This run uses the IHP SG13G2 PDK with a modified .lib file. The gates' delay, capacitance and power values were changed, so the results differ from those of the original IHP SG13G2. The other PDK files (.lef, .gds, wire RC) are unchanged.

<file path="src/rtl/fir_coeff_tx_if.sv">
// ============================================================================
// Module : fir_coeff_tx_if
// Brief  : Host-side valid/ready word port of the FIR coefficient transmitter.
// Rev    : 1.0
// ============================================================================
`default_nettype none

interface fir_coeff_tx_if #(
    parameter int BITS = 8
) ();
    logic            in_valid;
    logic            in_ready;
    logic [BITS-1:0] in_data;

    modport master (
        output in_valid,
        output in_data,
        input  in_ready
    );

    modport slave (
        input  in_valid,
        input  in_data,
        output in_ready
    );
endinterface

`default_nettype wire

</file>
<file path="src/rtl/fir_coeff_tx.sv">
// ============================================================================
// Module : fir_coeff_tx
// Brief  : FIFO-buffered parallel-to-serial loader for bit-serial FIR taps.
//          Define FIR_COEFF_TX_LSB_FIRST_EN to serialize LSB first.
// Rev    : 1.0
// ============================================================================
`default_nettype none

module fir_coeff_tx #(
    parameter int BITS  = 8,
    parameter int DEPTH = 4,
    parameter int GAP   = 1
) (
    input  wire logic                     clk,
    input  wire logic                     rst_n,
    fir_coeff_tx_if.slave                 bus,
    output logic                          coeff_load_out,
    output logic                          coeff_out,
    output logic                          word_done,
    output logic                          busy,
    output logic [$clog2(DEPTH):0]        level
);

    localparam int c_PTR_W = $clog2(DEPTH);
    localparam int c_LVL_W = c_PTR_W + 1;
    localparam int c_BIT_W = (BITS > 1) ? $clog2(BITS) : 1;
    localparam int c_GAP_W = (GAP > 1) ? $clog2(GAP) : 1;

    typedef enum logic [1:0] {
        ST_IDLE = 2'd0,
        ST_SEND = 2'd1,
        ST_GAP  = 2'd2
    } state_t;

    state_t              r_state;
    logic [BITS-1:0]     r_mem [DEPTH];
    logic [c_PTR_W-1:0]  r_wr_ptr;
    logic [c_PTR_W-1:0]  r_rd_ptr;
    logic [c_LVL_W-1:0]  r_level;
    logic [BITS-1:0]     r_shreg;
    logic [c_BIT_W-1:0]  r_bit_cnt;
    logic [c_GAP_W-1:0]  r_gap_cnt;
    logic                r_load;
    logic                r_word_done;

    logic                w_full;
    logic                w_nonempty;
    logic                w_push;
    logic                w_pop;
    logic [BITS-1:0]     w_head;
    logic [BITS-1:0]     w_shreg_next;
    logic                w_serial_bit;

    assign w_full     = (r_level == c_LVL_W'(DEPTH));
    assign w_nonempty = (r_level != '0);
    assign w_push     = bus.in_valid && !w_full;
    // The FSM takes the head either from IDLE or on the last gap cycle.
    assign w_pop      = w_nonempty &&
                        ((r_state == ST_IDLE) ||
                         ((r_state == ST_GAP) && (r_gap_cnt == c_GAP_W'(GAP - 1))));
    assign w_head     = r_mem[r_rd_ptr];

`ifdef FIR_COEFF_TX_LSB_FIRST_EN
    assign w_shreg_next = {1'b0, r_shreg[BITS-1:1]};
    assign w_serial_bit = r_shreg[0];
`else
    assign w_shreg_next = {r_shreg[BITS-2:0], 1'b0};
    assign w_serial_bit = r_shreg[BITS-1];
`endif

    assign bus.in_ready   = !w_full;
    assign coeff_load_out = r_load;
    // The shift register drains to zero during SEND, so the line idles low.
    assign coeff_out      = w_serial_bit;
    assign word_done      = r_word_done;
    assign busy           = (r_state != ST_IDLE) || w_nonempty;
    assign level          = r_level;

    always_ff @(posedge clk) begin
        if (rst_n && w_push) begin
            r_mem[r_wr_ptr] <= bus.in_data;
        end
    end

    always_ff @(posedge clk) begin
        if (!rst_n) begin
            r_wr_ptr <= '0;
            r_rd_ptr <= '0;
            r_level  <= '0;
        end else begin
            if (w_push) begin
                r_wr_ptr <= r_wr_ptr + c_PTR_W'(1);
            end
            if (w_pop) begin
                r_rd_ptr <= r_rd_ptr + c_PTR_W'(1);
            end
            case ({w_push, w_pop})
                2'b10:   r_level <= r_level + c_LVL_W'(1);
                2'b01:   r_level <= r_level - c_LVL_W'(1);
                default: r_level <= r_level;
            endcase
        end
    end

    always_ff @(posedge clk) begin
        if (!rst_n) begin
            r_state     <= ST_IDLE;
            r_shreg     <= '0;
            r_bit_cnt   <= '0;
            r_gap_cnt   <= '0;
            r_load      <= 1'b0;
            r_word_done <= 1'b0;
        end else begin
            r_word_done <= 1'b0;
            case (r_state)
                ST_IDLE: begin
                    if (w_pop) begin
                        r_shreg   <= w_head;
                        r_bit_cnt <= '0;
                        r_load    <= 1'b1;
                        r_state   <= ST_SEND;
                    end
                end
                ST_SEND: begin
                    r_shreg   <= w_shreg_next;
                    r_bit_cnt <= r_bit_cnt + c_BIT_W'(1);
                    if (r_bit_cnt == c_BIT_W'(BITS - 1)) begin
                        r_gap_cnt   <= '0;
                        r_load      <= 1'b0;
                        r_word_done <= 1'b1;
                        r_state     <= ST_GAP;
                    end
                end
                ST_GAP: begin
                    if (r_gap_cnt == c_GAP_W'(GAP - 1)) begin
                        if (w_pop) begin
                            r_shreg   <= w_head;
                            r_bit_cnt <= '0;
                            r_load    <= 1'b1;
                            r_state   <= ST_SEND;
                        end else begin
                            r_state   <= ST_IDLE;
                        end
                    end else begin
                        r_gap_cnt <= r_gap_cnt + c_GAP_W'(1);
                    end
                end
                default: r_state <= ST_IDLE;
            endcase
        end
    end

endmodule

`default_nettype wire

</file>
<file path="src/flat_wrapper.sv">
// flat-port wrapper written by rule: the top's interface ports become plain ports
module fir_coeff_tx_flat 
#(
    parameter int BITS  = 8,
    parameter int DEPTH = 4,
    parameter int GAP   = 1
)
  (clk, rst_n, coeff_load_out, coeff_out, word_done, busy, level, bus_in_valid, bus_in_data, bus_in_ready);
  fir_coeff_tx_if #(.BITS(BITS)) bus_i ();
  input  wire logic clk;
  input  wire logic rst_n;
  output logic coeff_load_out;
  output logic coeff_out;
  output logic word_done;
  output logic busy;
  output logic [$clog2(DEPTH):0] level;
  input wire logic [$bits(bus_i.in_valid)-1:0] bus_in_valid;
  input wire logic [$bits(bus_i.in_data)-1:0] bus_in_data;
  output wire logic [$bits(bus_i.in_ready)-1:0] bus_in_ready;
  assign bus_i.in_valid = bus_in_valid;
  assign bus_i.in_data = bus_in_data;
  assign bus_in_ready = bus_i.in_ready;
  fir_coeff_tx #(.BITS(BITS), .DEPTH(DEPTH), .GAP(GAP)) u_core (.clk(clk), .rst_n(rst_n), .bus(bus_i), .coeff_load_out(coeff_load_out), .coeff_out(coeff_out), .word_done(word_done), .busy(busy), .level(level));
endmodule
</file>
<file path="config.mk">
export PLATFORM = ihp-sg13g2
export DESIGN_NAME = fir_coeff_tx_flat
export DESIGN_NICKNAME = d
export VERILOG_FILES = /design/src/rtl/fir_coeff_tx_if.sv /design/src/rtl/fir_coeff_tx.sv /design/src/flat_wrapper.sv
export SDC_FILE = /design/constraint.sdc
export NUM_CORES = 1
export LEC_CHECK = 0
export ABC_AREA = 1
export ABC_CLOCK_PERIOD_IN_PS = 1600
export BUFFER_PORTS_ARGS = -buffer_cell sg13g2_buf_1
export CORE_ASPECT_RATIO = 1.4
export CORE_MARGIN = 20
export CORE_UTILIZATION = 45
export CTS_BUF_LIST = sg13g2_buf_4 sg13g2_buf_8
export CTS_CLUSTER_DIAMETER = 150
export DETAILED_ROUTE_END_ITERATION = 7
export GPL_ROUTABILITY_DRIVEN = 1
export GPL_TIMING_DRIVEN = 0
export LIB_FILES = /design/modified/sg13g2_stdcell_typ_1p20V_25C.lib
export PLACE_DENSITY = 0.72
export SLEW_MARGIN = 10
export SYNTH_ARGS = -nofsm -noshare
export SYNTH_HDL_FRONTEND = slang
export SYNTH_SLANG_ARGS = --single-unit
export TNS_END_PERCENT = 100
</file>
<file path="constraint.sdc">
create_clock -name clk -period 1.6 [get_ports clk]
set_input_delay 0.32 -clock clk [delete_from_list [all_inputs] [get_ports clk]]
set_output_delay 0.32 -clock clk [all_outputs]
set_load 0.01 [all_outputs]
</file>
<file path="ihp-sg13g2_excerpts/config.mk">
# From ihp-sg13g2/config.mk (excerpt)
# A value set with ?= is a default, which the design's own settings replace.
export DONT_USE_CELLS += \
sg13g2_lgcp_1 \
sg13g2_sighold \
sg13g2_slgcp_1 \
sg13g2_dfrbp_2
export IO_PLACER_V ?= Metal2
export IO_PLACER_H ?= Metal3
export CORE_MARGIN ?= 17.5
export PLACE_DENSITY ?= 0.65
export MIN_ROUTING_LAYER    ?= Metal2
export MAX_ROUTING_LAYER    ?= Metal5
</file>
<file path="ihp-sg13g2_excerpts/tech.lef">
# From ihp-sg13g2/lef/sg13g2_tech.lef (excerpt)
LAYER Metal2
  TYPE ROUTING ;
  DIRECTION VERTICAL ;
  PITCH 0.48 ;
  WIDTH 0.20 ;
END Metal2
LAYER Metal3
  TYPE ROUTING ;
  DIRECTION HORIZONTAL ;
  PITCH 0.42 ;
  WIDTH 0.20 ;
END Metal3
LAYER Metal4
  TYPE ROUTING ;
  DIRECTION VERTICAL ;
  PITCH 0.48 ;
  WIDTH 0.20 ;
END Metal4
LAYER Metal5
  TYPE ROUTING ;
  DIRECTION HORIZONTAL ;
  PITCH 0.42 ;
  WIDTH 0.20 ;
END Metal5
# From ihp-sg13g2/lef/sg13g2_stdcell.lef (excerpt)
SITE CoreSite
  CLASS CORE ;
  SIZE 0.48 BY 3.78 ;
END CoreSite
</file>
<file path="ihp-sg13g2_excerpts/setRC.tcl">
# From ihp-sg13g2/setRC.tcl (excerpt)
# Resistance in kohm and capacitance in pF, per um of wire. Final timing uses extracted values instead.
set_layer_rc -layer Metal2 -resistance 2.53519E-03 -capacitance 1.69121E-04
set_layer_rc -layer Metal3 -resistance 1.54329E-03 -capacitance 1.82832E-04
set_layer_rc -layer Metal4 -resistance 6.31424E-04 -capacitance 1.66454E-04
set_layer_rc -layer Metal5 -resistance 6.84051E-04 -capacitance 8.57431E-05
set_wire_rc -signal -resistance 2.07259E-03 -capacitance 1.73072E-04
set_wire_rc -clock -resistance 2.48603E-03 -capacitance 1.44812E-04
</file>
<file path="ihp-sg13g2_excerpts/modified/cells.lib">
/* Modified .lib (not the original IHP SG13G2 values) */
/* An excerpt, not the whole library; the values are the modified ones that the flow read. Cells:
   for some kinds of gate, the type with the most total area after synthesis of the first run. Some
   cells of the worst setup path after layout of the first run are included. Some of that path's
   arcs have their delay table, with only the index points near the path's slews and loads. The
   other tables are samples, cut to their first index points. Other cells, attributes and tables are
   omitted. */
/* /design/modified/sg13g2_stdcell_typ_1p20V_25C.lib (modified) */
library (sg13g2_stdcell_typ_1p20V_25C) {
  delay_model : table_lookup;
  capacitive_load_unit (1,pf);
  leakage_power_unit : "1pW";
  time_unit : "1ns";
  voltage_unit : "1V";
  input_threshold_pct_fall : 50;
  input_threshold_pct_rise : 50;
  nom_voltage : 1.2;
  output_threshold_pct_fall : 50;
  output_threshold_pct_rise : 50;
  slew_lower_threshold_pct_fall : 20;
  slew_lower_threshold_pct_rise : 20;
  slew_upper_threshold_pct_fall : 80;
  slew_upper_threshold_pct_rise : 80;
  power_lut_template (POWER_7x7ds1) {
    variable_1 : input_transition_time;
    variable_2 : total_output_net_capacitance;
  }
  lu_table_template (TIMING_DELAY_7x7ds1) {
    variable_1 : input_net_transition;
    variable_2 : total_output_net_capacitance;
  }
  power_lut_template (passive_POWER_7x1ds1) {
    variable_1 : input_transition_time;
  }
  cell (sg13g2_a21oi_1) {
    area : 9.072;
    cell_leakage_power : 57.2385;
    pin (Y) {
      direction : "output";
      function : "!((A1*A2)+B1)";
      max_capacitance : 0.3;
      timing () {
        related_pin : "A1";
        timing_sense : negative_unate;
        timing_type : combinational;
        cell_rise (TIMING_DELAY_7x7ds1) {
          index_1 ("0.0186, 0.0966");
          index_2 ("0.001, 0.0234, 0.039");
          values ( \
            "0.0562922, 0.214444, 0.322483", \
            "0.0871774, 0.253394, 0.361943" \
          );
        }
      }
    }
    pin (A1) {
      direction : "input";
      capacitance : 0.00331531;
      rise_capacitance : 0.00328451;
      fall_capacitance : 0.00334611;
    }
    pin (A2) {
      direction : "input";
      capacitance : 0.00335444;
      rise_capacitance : 0.0034054;
      fall_capacitance : 0.00330348;
    }
    pin (B1) {
      direction : "input";
      capacitance : 0.00316612;
      rise_capacitance : 0.00324368;
      fall_capacitance : 0.00308857;
    }
  }
  cell (sg13g2_buf_1) {
    area : 7.2576;
    pin (X) {
      direction : "output";
      function : "A";
      max_capacitance : 0.3;
      timing () {
        related_pin : "A";
        timing_sense : positive_unate;
        timing_type : combinational;
        cell_rise (TIMING_DELAY_7x7ds1) {
          index_1 ("0.0186, 0.0966");
          index_2 ("0.001, 0.0234");
          values ( \
            "0.0879706, 0.204108", \
            "0.146865, 0.264134" \
          );
        }
      }
    }
    pin (A) {
      direction : "input";
      capacitance : 0.00169754;
      rise_capacitance : 0.00171955;
      fall_capacitance : 0.00167554;
    }
  }
  cell (sg13g2_buf_2) {
    area : 9.072;
    cell_leakage_power : 143.421;
    pin (X) {
      direction : "output";
      function : "A";
      max_capacitance : 0.6;
      timing () {
        related_pin : "A";
        timing_sense : positive_unate;
        timing_type : combinational;
        cell_rise (TIMING_DELAY_7x7ds1) {
          index_1 ("0.0186, 0.0966");
          index_2 ("0.001, 0.0468, 0.078");
          values ( \
            "0.0992409, 0.223378, 0.300842", \
            "0.16551, 0.29156, 0.368939" \
          );
        }
      }
    }
    pin (A) {
      direction : "input";
      capacitance : 0.00196444;
      rise_capacitance : 0.00199725;
      fall_capacitance : 0.00193164;
    }
  }
  cell (sg13g2_dfrbpq_1) {
    area : 48.9888;
    cell_leakage_power : 439.044;
    pin (Q) {
      direction : "output";
      function : "IQ";
      max_capacitance : 0.3;
    }
    pin (CLK) {
      direction : "input";
      capacitance : 0.0026312;
      rise_capacitance : 0.00282088;
      fall_capacitance : 0.00240989;
      internal_power () {
        rise_power (passive_POWER_7x1ds1) {
          index_1 ("0.0186, 0.0966");
          values ( \
            "0.0123724, 0.0119398" \
          );
        }
      }
    }
    pin (D) {
      direction : "input";
      capacitance : 0.00134864;
      rise_capacitance : 0.00133905;
      fall_capacitance : 0.00135823;
    }
    pin (RESET_B) {
      direction : "input";
      capacitance : 0.00483233;
      rise_capacitance : 0.00484176;
      fall_capacitance : 0.00482446;
    }
    ff (IQ,IQN) {
      clear : "RESET_B'";
      clocked_on : "CLK";
      next_state : "D";
    }
  }
  cell (sg13g2_dfrbpq_2) {
    area : 50.8032;
    pin (Q) {
      direction : "output";
      function : "IQ";
      max_capacitance : 0.6;
      timing () {
        related_pin : "CLK";
        timing_sense : non_unate;
        timing_type : rising_edge;
        cell_rise (TIMING_DELAY_7x7ds1) {
          index_1 ("0.0186, 0.0966");
          index_2 ("0.001, 0.0468, 0.078");
          values ( \
            "0.246194, 0.35169, 0.415722", \
            "0.301391, 0.406874, 0.470857" \
          );
        }
      }
    }
    pin (CLK) {
      direction : "input";
      capacitance : 0.00264011;
      rise_capacitance : 0.00283012;
      fall_capacitance : 0.00241842;
    }
    pin (D) {
      direction : "input";
      capacitance : 0.00135212;
      rise_capacitance : 0.00134266;
      fall_capacitance : 0.00136158;
    }
    pin (RESET_B) {
      direction : "input";
      capacitance : 0.00487418;
      rise_capacitance : 0.00488403;
      fall_capacitance : 0.00486599;
    }
    ff (IQ,IQN) {
      clear : "RESET_B'";
      clocked_on : "CLK";
      next_state : "D";
    }
  }
  cell (sg13g2_inv_1) {
    area : 5.4432;
    cell_leakage_power : 49.7725;
    pin (Y) {
      direction : "output";
      function : "!(A)";
      max_capacitance : 0.3;
      timing () {
        related_pin : "A";
        timing_sense : negative_unate;
        timing_type : combinational;
        cell_rise (TIMING_DELAY_7x7ds1) {
          index_1 ("0.0186, 0.0966");
          index_2 ("0.001, 0.0234, 0.039");
          values ( \
            "0.0372221, 0.153663, 0.231928", \
            "0.0720985, 0.230556, 0.311939" \
          );
        }
      }
    }
    pin (A) {
      direction : "input";
      capacitance : 0.00318287;
      rise_capacitance : 0.00324031;
      fall_capacitance : 0.00312544;
    }
  }
  cell (sg13g2_nand2_1) {
    area : 7.2576;
    cell_leakage_power : 61.7467;
    pin (Y) {
      direction : "output";
      function : "!(A*B)";
      max_capacitance : 0.3;
      timing () {
        related_pin : "A";
        timing_sense : negative_unate;
        timing_type : combinational;
        cell_rise (TIMING_DELAY_7x7ds1) {
          index_1 ("0.0186, 0.0966");
          index_2 ("0.001, 0.0234, 0.039");
          values ( \
            "0.022718, 0.0868603, 0.130096", \
            "0.0437056, 0.129513, 0.174291" \
          );
        }
      }
      internal_power () {
        related_pin : "B";
        rise_power (POWER_7x7ds1) {
          index_1 ("0.0186, 0.0966");
          index_2 ("0.001, 0.0234");
          values ( \
            "0.0020716, 0.00222829", \
            "0.00190959, 0.00208372" \
          );
        }
      }
    }
    pin (A) {
      direction : "input";
      capacitance : 0.00251076;
      rise_capacitance : 0.00254705;
      fall_capacitance : 0.00247447;
    }
    pin (B) {
      direction : "input";
      capacitance : 0.00259096;
      rise_capacitance : 0.00269355;
      fall_capacitance : 0.00248837;
    }
  }
  cell (sg13g2_nor2_1) {
    area : 7.2576;
    cell_leakage_power : 53.9003;
    pin (Y) {
      direction : "output";
      function : "!(A+B)";
      max_capacitance : 0.3;
      timing () {
        related_pin : "A";
        timing_sense : negative_unate;
        timing_type : combinational;
        cell_rise (TIMING_DELAY_7x7ds1) {
          index_1 ("0.0186, 0.0966");
          index_2 ("0.001, 0.0234");
          values ( \
            "0.0654387, 0.269751", \
            "0.102353, 0.318302" \
          );
        }
      }
    }
    pin (A) {
      direction : "input";
      capacitance : 0.0026758;
      rise_capacitance : 0.00265072;
      fall_capacitance : 0.00270088;
    }
    pin (B) {
      direction : "input";
      capacitance : 0.00256877;
      rise_capacitance : 0.00263364;
      fall_capacitance : 0.0025039;
    }
  }
  cell (sg13g2_o21ai_1) {
    area : 9.072;
    cell_leakage_power : 72.1848;
    pin (Y) {
      direction : "output";
      function : "!((A1+A2)*B1)";
      max_capacitance : 0.3;
      timing () {
        related_pin : "A1";
        timing_sense : negative_unate;
        timing_type : combinational;
        cell_rise (TIMING_DELAY_7x7ds1) {
          index_1 ("0.0186, 0.0966");
          index_2 ("0.001, 0.0234, 0.039");
          values ( \
            "0.0782046, 0.261644, 0.387251", \
            "0.111558, 0.299557, 0.425496" \
          );
        }
      }
      internal_power () {
        related_pin : "B1";
        rise_power (POWER_7x7ds1) {
          index_1 ("0.0186, 0.0966, 0.174");
          index_2 ("0.001, 0.0234");
          values ( \
            "0.00260647, 0.00339688", \
            "0.00237043, 0.00303362", \
            "0.00259863, 0.00281099" \
          );
        }
      }
    }
    pin (A1) {
      direction : "input";
      capacitance : 0.00262981;
      rise_capacitance : 0.00270206;
      fall_capacitance : 0.00255756;
    }
    pin (A2) {
      direction : "input";
      capacitance : 0.00260567;
      rise_capacitance : 0.00275148;
      fall_capacitance : 0.00245985;
    }
    pin (B1) {
      direction : "input";
      capacitance : 0.00250351;
      rise_capacitance : 0.0025737;
      fall_capacitance : 0.00243332;
    }
  }
  cell (sg13g2_tiehi) {
    area : 7.2576;
    cell_leakage_power : 48.1949;
    pin (L_HI) {
      direction : "output";
      function : "1";
    }
  }
}
</file>
Results with the modified .lib:
======== The excerpt's cells in the synthesized netlist of the first run ========
cells by type
  cell                           number  area of all instances (sq um)
  dfrbpq_1                       56      2743.4
  nand2_1                        125     907.2
  o21ai_1                        19      172.4
  inv_1                          28      152.4
  nor2_1                         17      123.4
  buf_2                          8       72.6
  a21oi_1                        6       54.4
  buf_1                          2       14.5
  tiehi                          1       7.3
  types not in the excerpt (11)  90      909.0
  total                          352     5156.5

======== Slew, load and delay along the final worst setup path of the first run ========
With extracted wires. A load is pins plus wire; the timer also models wire resistance, so a delay can differ from the table's value at that load.
start of the path
  path type ............................... register to output
  launch clock arrival .................... 0.4464 ns
arcs
  cell      timing arc  transitions   wire delay to the input (ns)  slew at the input (ns)  load capacitance (pF)  cell delay (ns)  output arrival (ns)
  dfrbpq_2  CLK -> Q    rise -> rise  0.0000                        0.0900                  0.0149                 0.3286           0.7750
  buf_1     A -> X      rise -> rise  0.0002                        0.0638                  0.0085                 0.1613           0.9364
  buf_1     A -> X      rise -> rise  0.0000                        0.0787                  0.0042                 0.1503           1.0867
  buf_2     A -> X      rise -> rise  0.0000                        0.0515                  0.0121                 0.1575           1.2443
end of the path
  arrival time ............................ 1.2444 ns
  data required time ...................... 1.2800 ns
  setup slack ............................. 0.0356 ns

Results with the modified .lib:
==> metrics.md, run 1 <==
| Metric | Value |
|---|---|
| Status | finished, final reports clean |
| Static Leak | 0.261 uW |
| MaxCap Viol Count | 0 |
| Post-synth cell types | 20 |
| Via count | 2,479 |
| CP Class | reg2out |
| Core Footprint | 0.0109 mm2 |
| Antenna cell count | 0 |
| HPWL after DPL | 7180 um |
| Post-layout min period | 1560 ps |
| Worst-margin pin slew | 290 ps |
| WP data required | 1280 ps |
| Largest net degree at the start of global routing | 9 |
| CP Max Fanout | 3 |
| Clock slew seen by the registers of the worst setup and hold paths | 90 ps |
| PwrDens | 802 mW/mm2 |
| Synth area leader | dfrbpq_1 |
| Final hold violation count | 0 |
| Vias per cell | 5.34 |
| Skew-Pair Late Insertion Delay | 450 ps |
| Chip Width | 130 um |
| Critical path endpoint category | output pin |
| Post-synth top area share | 0.532 |
| Post-DP Area | 0.00578 mm2 |
| CTS tree | done |
| Die height | 167 um |
| Post-Syn Area per Cell | 14.6 um2 |
| Min-Delay Path Class | in2reg |
| Row count | 32 |
| Dominant cells by area after synthesis | dfrbpq_1, nand2_1, nand3_1, nand2b_1, nand4_1 |
| Clock Path Buffers | 2 |
| Clock skew | 6.18 ps |
| Peak supply drop | 6780 uV |
| Vias in the first global route | 2,395 |
| Rel. slew slack | 0.884 |
| Remaining antenna violation count | 0 |
| Nets@finish | 477 |
| Final setup fails | 0 |
| Final Max Slew Viols | 0 |
| Share of post-route cells with drive strength above 1 | 0.125 |
| Max-fanout violation count | 0 |
| First-pass GRT wire length | 14,600 um |
| Num tapcells | 0 |
| F_max | 639 MHz |
| H-tree levels | 3 |
| Final wirelength | 9480 um |
| Synth Warn # | 1 |
| Seq/Total Area, Yosys | 0.532 |
| Area Overhead vs Synth | 20.8% |
| RSZ-0062 raised after global routing | true |
| Design Area, Final | 0.00623 mm2 |
| Die ar. | 0.0217 mm2 |
| Mapped Cells | 352 |
| Gpl congestion | 0.495 |
| Clock Sinks | 56 |
| DRC violations left | 0 |
| DRT iter0 DRCs | 160 |
| Inserted Clock Buffers | 9 |
| IO Pins | 19 |
| Initial core utilization | 0.472 |
| Pwr Total | 4990 uW |
| Initial antenna violation count | 0 |
| Drt wl/cell | 20.4 um |
| Grt total ovfl | 0 |
| Fin util | 0.570 |
| Clock Root Buffer | buf_4 |
| GRT Util Overall | 0.0604 |
| Synth Cell Area | 0.00516 mm2 |
| Fin crit share | 0.978 |
| First-pass DRT Iterations | 4 |
| Synth Register Bits | 56 |
| Worst setup SP type | flip-flop |
| Setup_tns | 0 ps |
| IO buf count | 18 |
| WP data arrival | 1240 ps |
==> synth_stat cells (all sizes together) <==
cell    number
nand4       17
buf         15
tiehi        1
dfrbpq      56
nor2b        1
nor3         1
o21ai       19
inv         32
nand2b      22
nor2        20
nand3       33
a21oi        6
nand2      129
==> kinds of logic (layout without fill, tap and decap cells) <==
family | after synthesis | after routing | synth area share
buffers and inverters | 47 | 104 | 0.0718
AND/OR/NAND/NOR | 223 | 223 | 0.351
AO/OA/AOI/OAI | 25 | 25 | 0.0440
other | 1 | 56 | 0.00141
flip-flops | 56 | 56 | 0.532
==> placed cells by master (no fill, tap or decap), drive strengths merged <==
cell type	n
nand2	129
buf	72
tiehi	56
dfrbpq	56
nand3	33
inv	32
nand2b	22
nor2	20
o21ai	19
nand4	17
a21oi	6
nor2b	1
nor3	1
==> what timing repair did <==
item | CTS | global route
setup buffers | 2 | 16
gates resized for setup | 23 | 22
hold buffers | 0 | 0
pin swaps | 0 | 7
hold endpoints to repair | 0 | 0
setup endpoints to repair | 35 | 40
==> critical path, cell delays in order, from the launching register on <==
cell,delay [ps]
dfrbpq_2,330
buf_1,160
buf_1,150
buf_2,160
==> flip-flops by register name (all words and copies together), names as in the netlist, named ones only <==
| signal | count |
|---|---|
| u_core.r_wr_ptr | 2 |
| u_core.word_done | 1 |
| u_core.r_rd_ptr | 2 |
| u_core.coeff_load_out | 1 |
| u_core.r_state | 2 |
| u_core.level | 3 |
| u_core.r_bit_cnt | 3 |
| u_core.r_shreg | 8 |
| u_core.r_mem | 32 |
==> final timing paths <==
| check | from | depth (start not counted) | end | slack (ps) |
|---|---|---|---|---|
| worst max-delay path | u_core.level[1] | 3 | level[1] | 40 |
| worst min-delay path | bus_in_data[2] | 3 | u_core.r_mem[2][2] | 160 |
| worst max register to register | u_core.level[0] | 9 | u_core.r_shreg[2] | 110 |
| worst min register to register | u_core.r_mem[1][6] | 2 | u_core.r_mem[1][6] | 410 |
==> metal layers <==
metal / vias up / track usage / wire [um]
Metal5: - / 0 / 30
Metal1: 1332 / - / -
Metal2: 1107 / 0.178 / 5850
Metal4: 2 / 0 / 178
Metal3: 38 / 0.0772 / 3430
==> final cells by class <==
| type | count | area, um2 |
|---|---|---|
| timing repair buffer | 49 | 479 |
| multi-input combinational | 248 | 2050 |
| clock buffer | 9 | 131 |
| tie | 56 | 406 |
| buffer | 14 | 203 |
| inverter | 32 | 212 |
| sequential | 56 | 2750 |
| fill | 631 | 4690 |
==> stage by stage <==
step | hold slack, ps | cells | worst slack, ps
4_1_cts | 140 | 449 | 1.57
3_3_place_gp | 368 | 425 | 26.6
3_5_place_dp | 372 | 438 | -563
5_1_grt | 132 | 464 | -67.7
2_1_floorplan | 354 | 407 | 272
6_report | 160 | 464 | 35.6
==> power by group <==
| group | switching (uW) | internal (uW) |
|---|---|---|
| logic | 714 | 832 |
| registers | 131 | 2720 |
| clock network | 274 | 325 |
No activity file was read; power rests on OpenSTA's default activity.
==> run 2: changes to the inputs <==
- CELL_PAD_IN_SITES_DETAIL_PLACEMENT: default -> 1
- CELL_PAD_IN_SITES_GLOBAL_PLACEMENT: default -> 2
- CORE_UTILIZATION: 45 -> 40
- PLACE_DENSITY: 0.72 -> 0.91
Results with the modified .lib:
==> run 2 against run 1 <==
  * Register-to-register slack lost 70 ps
  * Sequential power is essentially flat
  * Maximum frequency grew 0.59%
  * Power grew 3.2%
  * Setup slack gained 9.2 ps
  * Count of clock-buffer cells in the layout is the same
  * Final cell count shrank 0.65%
  * Non-clock buffer count shrank 3
  * Critical path type is now reg2reg
==> metrics.md, run 2 (synthesis gave the netlist of run 1 again) <==
| Metric | Value |
|---|---|
| Peak supply drop | 27,600 uV |
| Clock skew | 7.28 ps |
| PwrDens | 819 mW/mm2 |
| F_max | 643 MHz |
| Clk pwr share | 0.118 |
| Chip Width | 136 um |
| Inserted Clock Buffers | 9 |
| R2r setup slk | 40 ps |
| First-pass DRT Iterations | 4 |
| First-pass GRT wire length | 16,800 um |
| Hold EP | u_core.r_mem[0][3] |
| Vias per cell | 5.35 |
| DRC violations left | 0 |
| Reg-to-reg endpoint | u_core.r_mem[2][6] |
| Top Registers | u_core.r_mem x32, u_core.r_shreg x8 |
| Metal3 wire length | 3790 um |
| R2R depth | 8 |
| CP Max Fanout | 8 |
| Hold Startpoint | bus_in_data[3] |
| Initial core utilization | 0.420 |
| Core Footprint | 0.0123 mm2 |
| DRT iter0 DRCs | 95 |
| Max reg flops | 32 |
| Reg-to-reg startpoint | u_core.level[0] |
| Metal4 wire length | 265 um |
| Min-Delay Path Class | in2reg |
| Row count | 34 |
| RSZ-0062 raised after global routing | true |
| Worst-margin pin slew | 340 ps |
| Via count | 2,466 |
| Clock slew seen by the registers of the worst setup and hold paths | 90 ps |
| Commonest non-fill, non-tap cell in the layout | nand2_1 |
| Share of post-route cells with drive strength above 1 | 0.141 |
| Cts hold-fix bufs | 0 |
| Vias in the first global route | 2,570 |
| IO buf count | 18 |
| Die ar. | 0.0237 mm2 |
| Clock Path Buffers | 2 |
| Skew-Pair Late Insertion Delay | 440 ps |
| Clock Sinks | 56 |
| Num tapcells | 0 |
| Final Max Slew Viols | 0 |
| Area Overhead vs Synth | 22.0% |
| Design Area, Final | 0.00629 mm2 |
| MaxCap Viol Count | 0 |
| Worst setup SP type | flip-flop |
| Most flops, register | u_core.r_mem |
| Status | finished, final reports clean |
| IO Pins | 19 |
| WP data arrival | 1830 ps |
| Drt wl/cell | 22.9 um |
| Sw Ratio | 0.225 |
| Grt total ovfl | 0 |
| Psw | 1160 uW |
| Initial antenna violation count | 0 |
| Largest net degree at the start of global routing | 9 |
| Fillers | 889 |
| Fin crit share | 0.972 |
| Post-layout min period | 1560 ps |
| Static Leak | 0.295 uW |
| Antenna cell count | 0 |
| CTS tree | done |
| Die height | 174 um |
| Final setup fails | 0 |
| GRT Util Overall | 0.0644 |
| H-tree levels | 3 |
| Final wirelength | 10,600 um |
| Commonest non-fill, non-tap cells in the layout | nand2_1, tiehi, dfrbpq_1, nand3_1, buf_1 |
| Post-DP Area | 0.00578 mm2 |
| Worst hold path cell count | 3 |
| CP Class | reg2reg |
| WP data required | 1880 ps |
| Internal power | 3990 uW |
| Gpl congestion | 0.466 |
| Max-fanout violation count | 0 |
| Clock Root Buffer | buf_4 |
| Nets@finish | 474 |
| HPWL after DPL | 8160 um |
| Sequential power share | 0.552 |
| Metal2 Wirelength | 6520 um |
| Logic gate share of total power | 0.330 |
| Setup ws final | 44.8 ps |
| DP Worst Slack | -582 ps |
| Final hold violation count | 0 |
| Critical path endpoint category | flip-flop |
| Rel. slew slack | 0.864 |
| Remaining antenna violation count | 0 |
-- run 2: changes by cell type in the layout (fill, tap and decap cells not counted), sizes merged --
cell,previous run,this run
buf,72,69
-- run 2: power by group through the flow --
stage	registers [uW]	clock network [uW]	logic (uW)
finish	2840	609	1700
floorplan	2860	0	861
global placement	2890	0	1160
CTS	2840	628	1510
global route	2870	675	1890
detailed placement	2900	0	1270
-- run 2: timing repair --
action	CTS	global route
pin swaps	1	15
gates resized for setup	31	27
endpoints found under the setup margin	43	44
setup buffers	4	10
-- run 2: layout make-up --
class                      instances  area [um2]  area share
buffer                            15         241      0.0384
clock buffer                       9         131      0.0208
inverter                          32         225      0.0358
multi-input combinational        248        2050       0.326
sequential                        56        2750       0.437
tie                               56         406      0.0646
timing repair buffer              45         486      0.0773
-- run 2: critical path: stages, from the launching register on --
cell and delay (ps):
dfrbpq_2 330, inv_2 60, nand3_1 70, nand2_2 100
inv_4 90, nand3_1 190, nor2_2 370, nand2_1 130
nand2_1 50
-- run 2: routing by layer --
metal	share of wire	up-vias	global-route usage
Metal5	0	-	0
Metal4	0.025	0	0
Metal3	0.36	28	0.0810
Metal2	0.62	1114	0.187
Metal1	-	1324	-
-- run 2: worst max path at each step --
stage | start | endpoint | slack [ps] | cells past startpoint
6_report | u_core.level[0] | u_core.r_mem[2][6] | 40 | 8
5_1_grt | u_core.level[1] | u_core.r_mem[2][6] | -100 | 8
4_1_cts | rst_n | u_core.r_bit_cnt[1] | 8 | 7
3_5_place_dp | rst_n | u_core.r_bit_cnt[1] | -580 | 7
3_3_place_gp | rst_n | u_core.r_bit_cnt[0] | -10 | 5
2_1_floorplan | u_core.level[0] | u_core.r_mem[0][0] | 270 | 9
-- run 2: per-stage QoR --
step | util | hold slack (ps) | total power [uW] | std cells | TNS, ps
final | 0.512 | 158 | 5150 | 461 | 0
after global routing | 0.512 | 131 | 5440 | 461 | -1020
after CTS | 0.496 | 139 | 4970 | 451 | 0
after detailed placement | 0.471 | 372 | 4160 | 438 | -8680
after global placement | 0.463 | 367 | 4050 | 425 | -20.9
after floorplan | - | 354 | 3730 | 407 | 0
==> run 3: changes to the inputs <==
- REMOVE_ABC_BUFFERS: default -> 1
- SETUP_SLACK_MARGIN: default -> 0.05
Results with the modified .lib:
==> run 3 against run 2 <==
  * Count of clock-buffer cells in the layout is the same
  * First-iteration DRC count increased by 73%
  * Sequential cell count stayed put
  * Sequential share of layout area shrank 0.99 points
  * Largest cell class unchanged
  * Setup slack better by 8.4 ps
  * Final cell count is 0.43% higher
  * Highest routed layer unchanged
  * Core utilization grew 1.3 points
  * Clock skew fell by 1.7 ps
==> metrics.md, run 3 (synthesis gave the netlist of run 1 again) <==
| Metric | Value |
|---|---|
| Final setup fails | 0 |
| Skew-Pair Late Insertion Delay | 440 ps |
| F_max | 646 MHz |
| MaxCap Viol Count | 0 |
| HPWL after DPL | 8050 um |
| First-pass GRT wire length | 17,100 um |
| CTS tree | done |
| DRT iter0 DRCs | 164 |
| Die height | 174 um |
| Worst-margin pin slew | 352 ps |
| Initial core utilization | 0.420 |
| IO Pins | 19 |
| WP data required | 1880 ps |
| Final wirelength | 10,900 um |
| Nets@finish | 476 |
| Antenna cell count | 0 |
| WP data arrival | 1820 ps |
| Max-fanout violation count | 0 |
| Core Footprint | 0.0123 mm2 |
| Chip Width | 136 um |
| Setup ws final | 53.2 ps |
| Initial antenna violation count | 0 |
| Post-layout min period | 1550 ps |
| Hold WS | 171 ps |
| Num tapcells | 0 |
| H-tree levels | 3 |
| Psw | 1220 uW |
| Cts hold-fix bufs | 0 |
| Largest net degree at the start of global routing | 9 |
| Sequential power share | 0.535 |
| Clock skew | 5.60 ps |
| Max reg flops | 32 |
| Commonest non-fill, non-tap cell in the layout | nand2_1 |
| First-pass DRT Iterations | 4 |
| Vias per cell | 5.33 |
| Metal4 wire length | 120 um |
| DR top layer | Metal4 |
| Clock slew seen by the registers of the worst setup and hold paths | 90 ps |
| Critical path endpoint category | flip-flop |
| PwrDens | 831 mW/mm2 |
| Clock Sinks | 56 |
| Sw Ratio | 0.228 |
| CP Max Fanout | 8 |
| Vias in the first global route | 2,593 |
| CP Class | reg2reg |
| Inserted Clock Buffers | 9 |
| Commonest non-fill, non-tap cells in the layout | nand2_1, tiehi, dfrbpq_1, buf_1, nand3_1 |
| Status | finished, final reports clean |
| IO buf count | 18 |
| Rel. slew slack | 0.860 |
| Area Overhead vs Synth | 24.9% |
| Die ar. | 0.0237 mm2 |
| RSZ-0062 raised after global routing | true |
| Clock Path Buffers | 2 |
| DP Worst Slack | -827 ps |
| Share of post-route cells with drive strength above 1 | 0.171 |
| Most flops, register | u_core.r_mem |
| Remaining antenna violation count | 0 |
| Fillers | 876 |
| Row count | 34 |
| Metal2 Wirelength | 6620 um |
| Clock Root Buffer | buf_4 |
| Final Max Slew Viols | 0 |
| Internal power | 4140 uW |
| GRT Util Overall | 0.0653 |
| Drt wl/cell | 23.5 um |
| Metal3 wire length | 4140 um |
| Logic gate share of total power | 0.352 |
| Via count | 2,469 |
| Min-Delay Path Class | in2reg |
| Worst setup SP type | flip-flop |
| Gpl congestion | 0.486 |
| Final hold violation count | 0 |
| Grt total ovfl | 0 |
| Top Registers | u_core.r_mem x32, u_core.r_shreg x8 |
| Peak supply drop | 9600 uV |
| Clk pwr share | 0.114 |
| Static Leak | 0.288 uW |
| Fin crit share | 0.967 |
| DRC violations left | 0 |
[run 3: cell types whose count changed in the layout (fill, tap and decap cells not counted), moves of 2 or more]
cell / previous run / this run
buf_4: 12 / 10
nor2_1: 15 / 13
buf_1: 28 / 39
dfrbpq_1: 53 / 51
inv_1: 22 / 18
buf_8: 15 / 7
nor2_2: 5 / 7
buf_2: 14 / 9
inv_2: 5 / 9
nand2_1: 123 / 108
dfrbpq_2: 3 / 5
buf_16: 0 / 6
nand2_2: 6 / 21
[run 3: per-layer routing]
layer,GRT usage,up-vias
Metal1,-,1338
Metal3,0.0893,28
Metal2,0.181,1103
Metal5,0,-
Metal4,0,0
[run 3: worst max-delay path, stage by stage, from the launching register on]
cell      delay [ps]
dfrbpq_2         340
inv_2             60
nand3_1           70
nand2_2           90
inv_4             80
nand3_1          220
nor2_2           360
nand2_1          110
nand2_1           60
[run 3: final timing paths]
check	start	endpoint	slack, ps	cells past startpoint
setup / recovery	u_core.level[0]	u_core.r_mem[2][7]	50	8
hold reg to reg	u_core.r_mem[2][5]	u_core.r_mem[2][5]	410	2
setup reg to reg	u_core.level[0]	u_core.r_mem[2][7]	50	8
hold / removal	bus_in_data[5]	u_core.r_mem[2][5]	170	3
[run 3: timing repair]
item	4_1_cts	5_1_grt
endpoints found under the hold margin	0	0
pin swaps	5	16
setup buffers	12	10
endpoints found under the setup margin	53	50
gates resized for setup	47	44
[run 3: per-stage QoR]
step           setup TNS, ps  cells  total power, uW   util  cell area, um2
3_3_place_gp          -15070    410             3900  0.449            5510
5_1_grt                 -952    463             5620  0.525            6440
2_1_floorplan              0    392             3590      -            5380
6_report                   0    463             5360  0.525            6440
3_5_place_dp          -28250    434             4060  0.463            5680
4_1_cts                    0    454             5000  0.500            6140
[run 3: power by group through the flow]
| stage | registers (uW) | logic [uW] | clock network [uW] |
|---|---|---|---|
| 6_report | 2860 | 1880 | 609 |
| 5_1_grt | 2890 | 2060 | 674 |
| 4_1_cts | 2850 | 1520 | 631 |
| 3_5_place_dp | 2910 | 1150 | 0 |
| 3_3_place_gp | 2950 | 955 | 0 |
| 2_1_floorplan | 2900 | 689 | 0 |
[run 3: final cells by class]
type / count / area (um2) / share of cell area
flip-flops and latches: 56 / 2750 / 0.427
multi-input cells: 248 / 2110 / 0.328
tie cells: 56 / 406 / 0.0631
inverters: 32 / 225 / 0.0349
clock buffers: 9 / 131 / 0.0203
repair buffers: 62 / 816 / 0.127
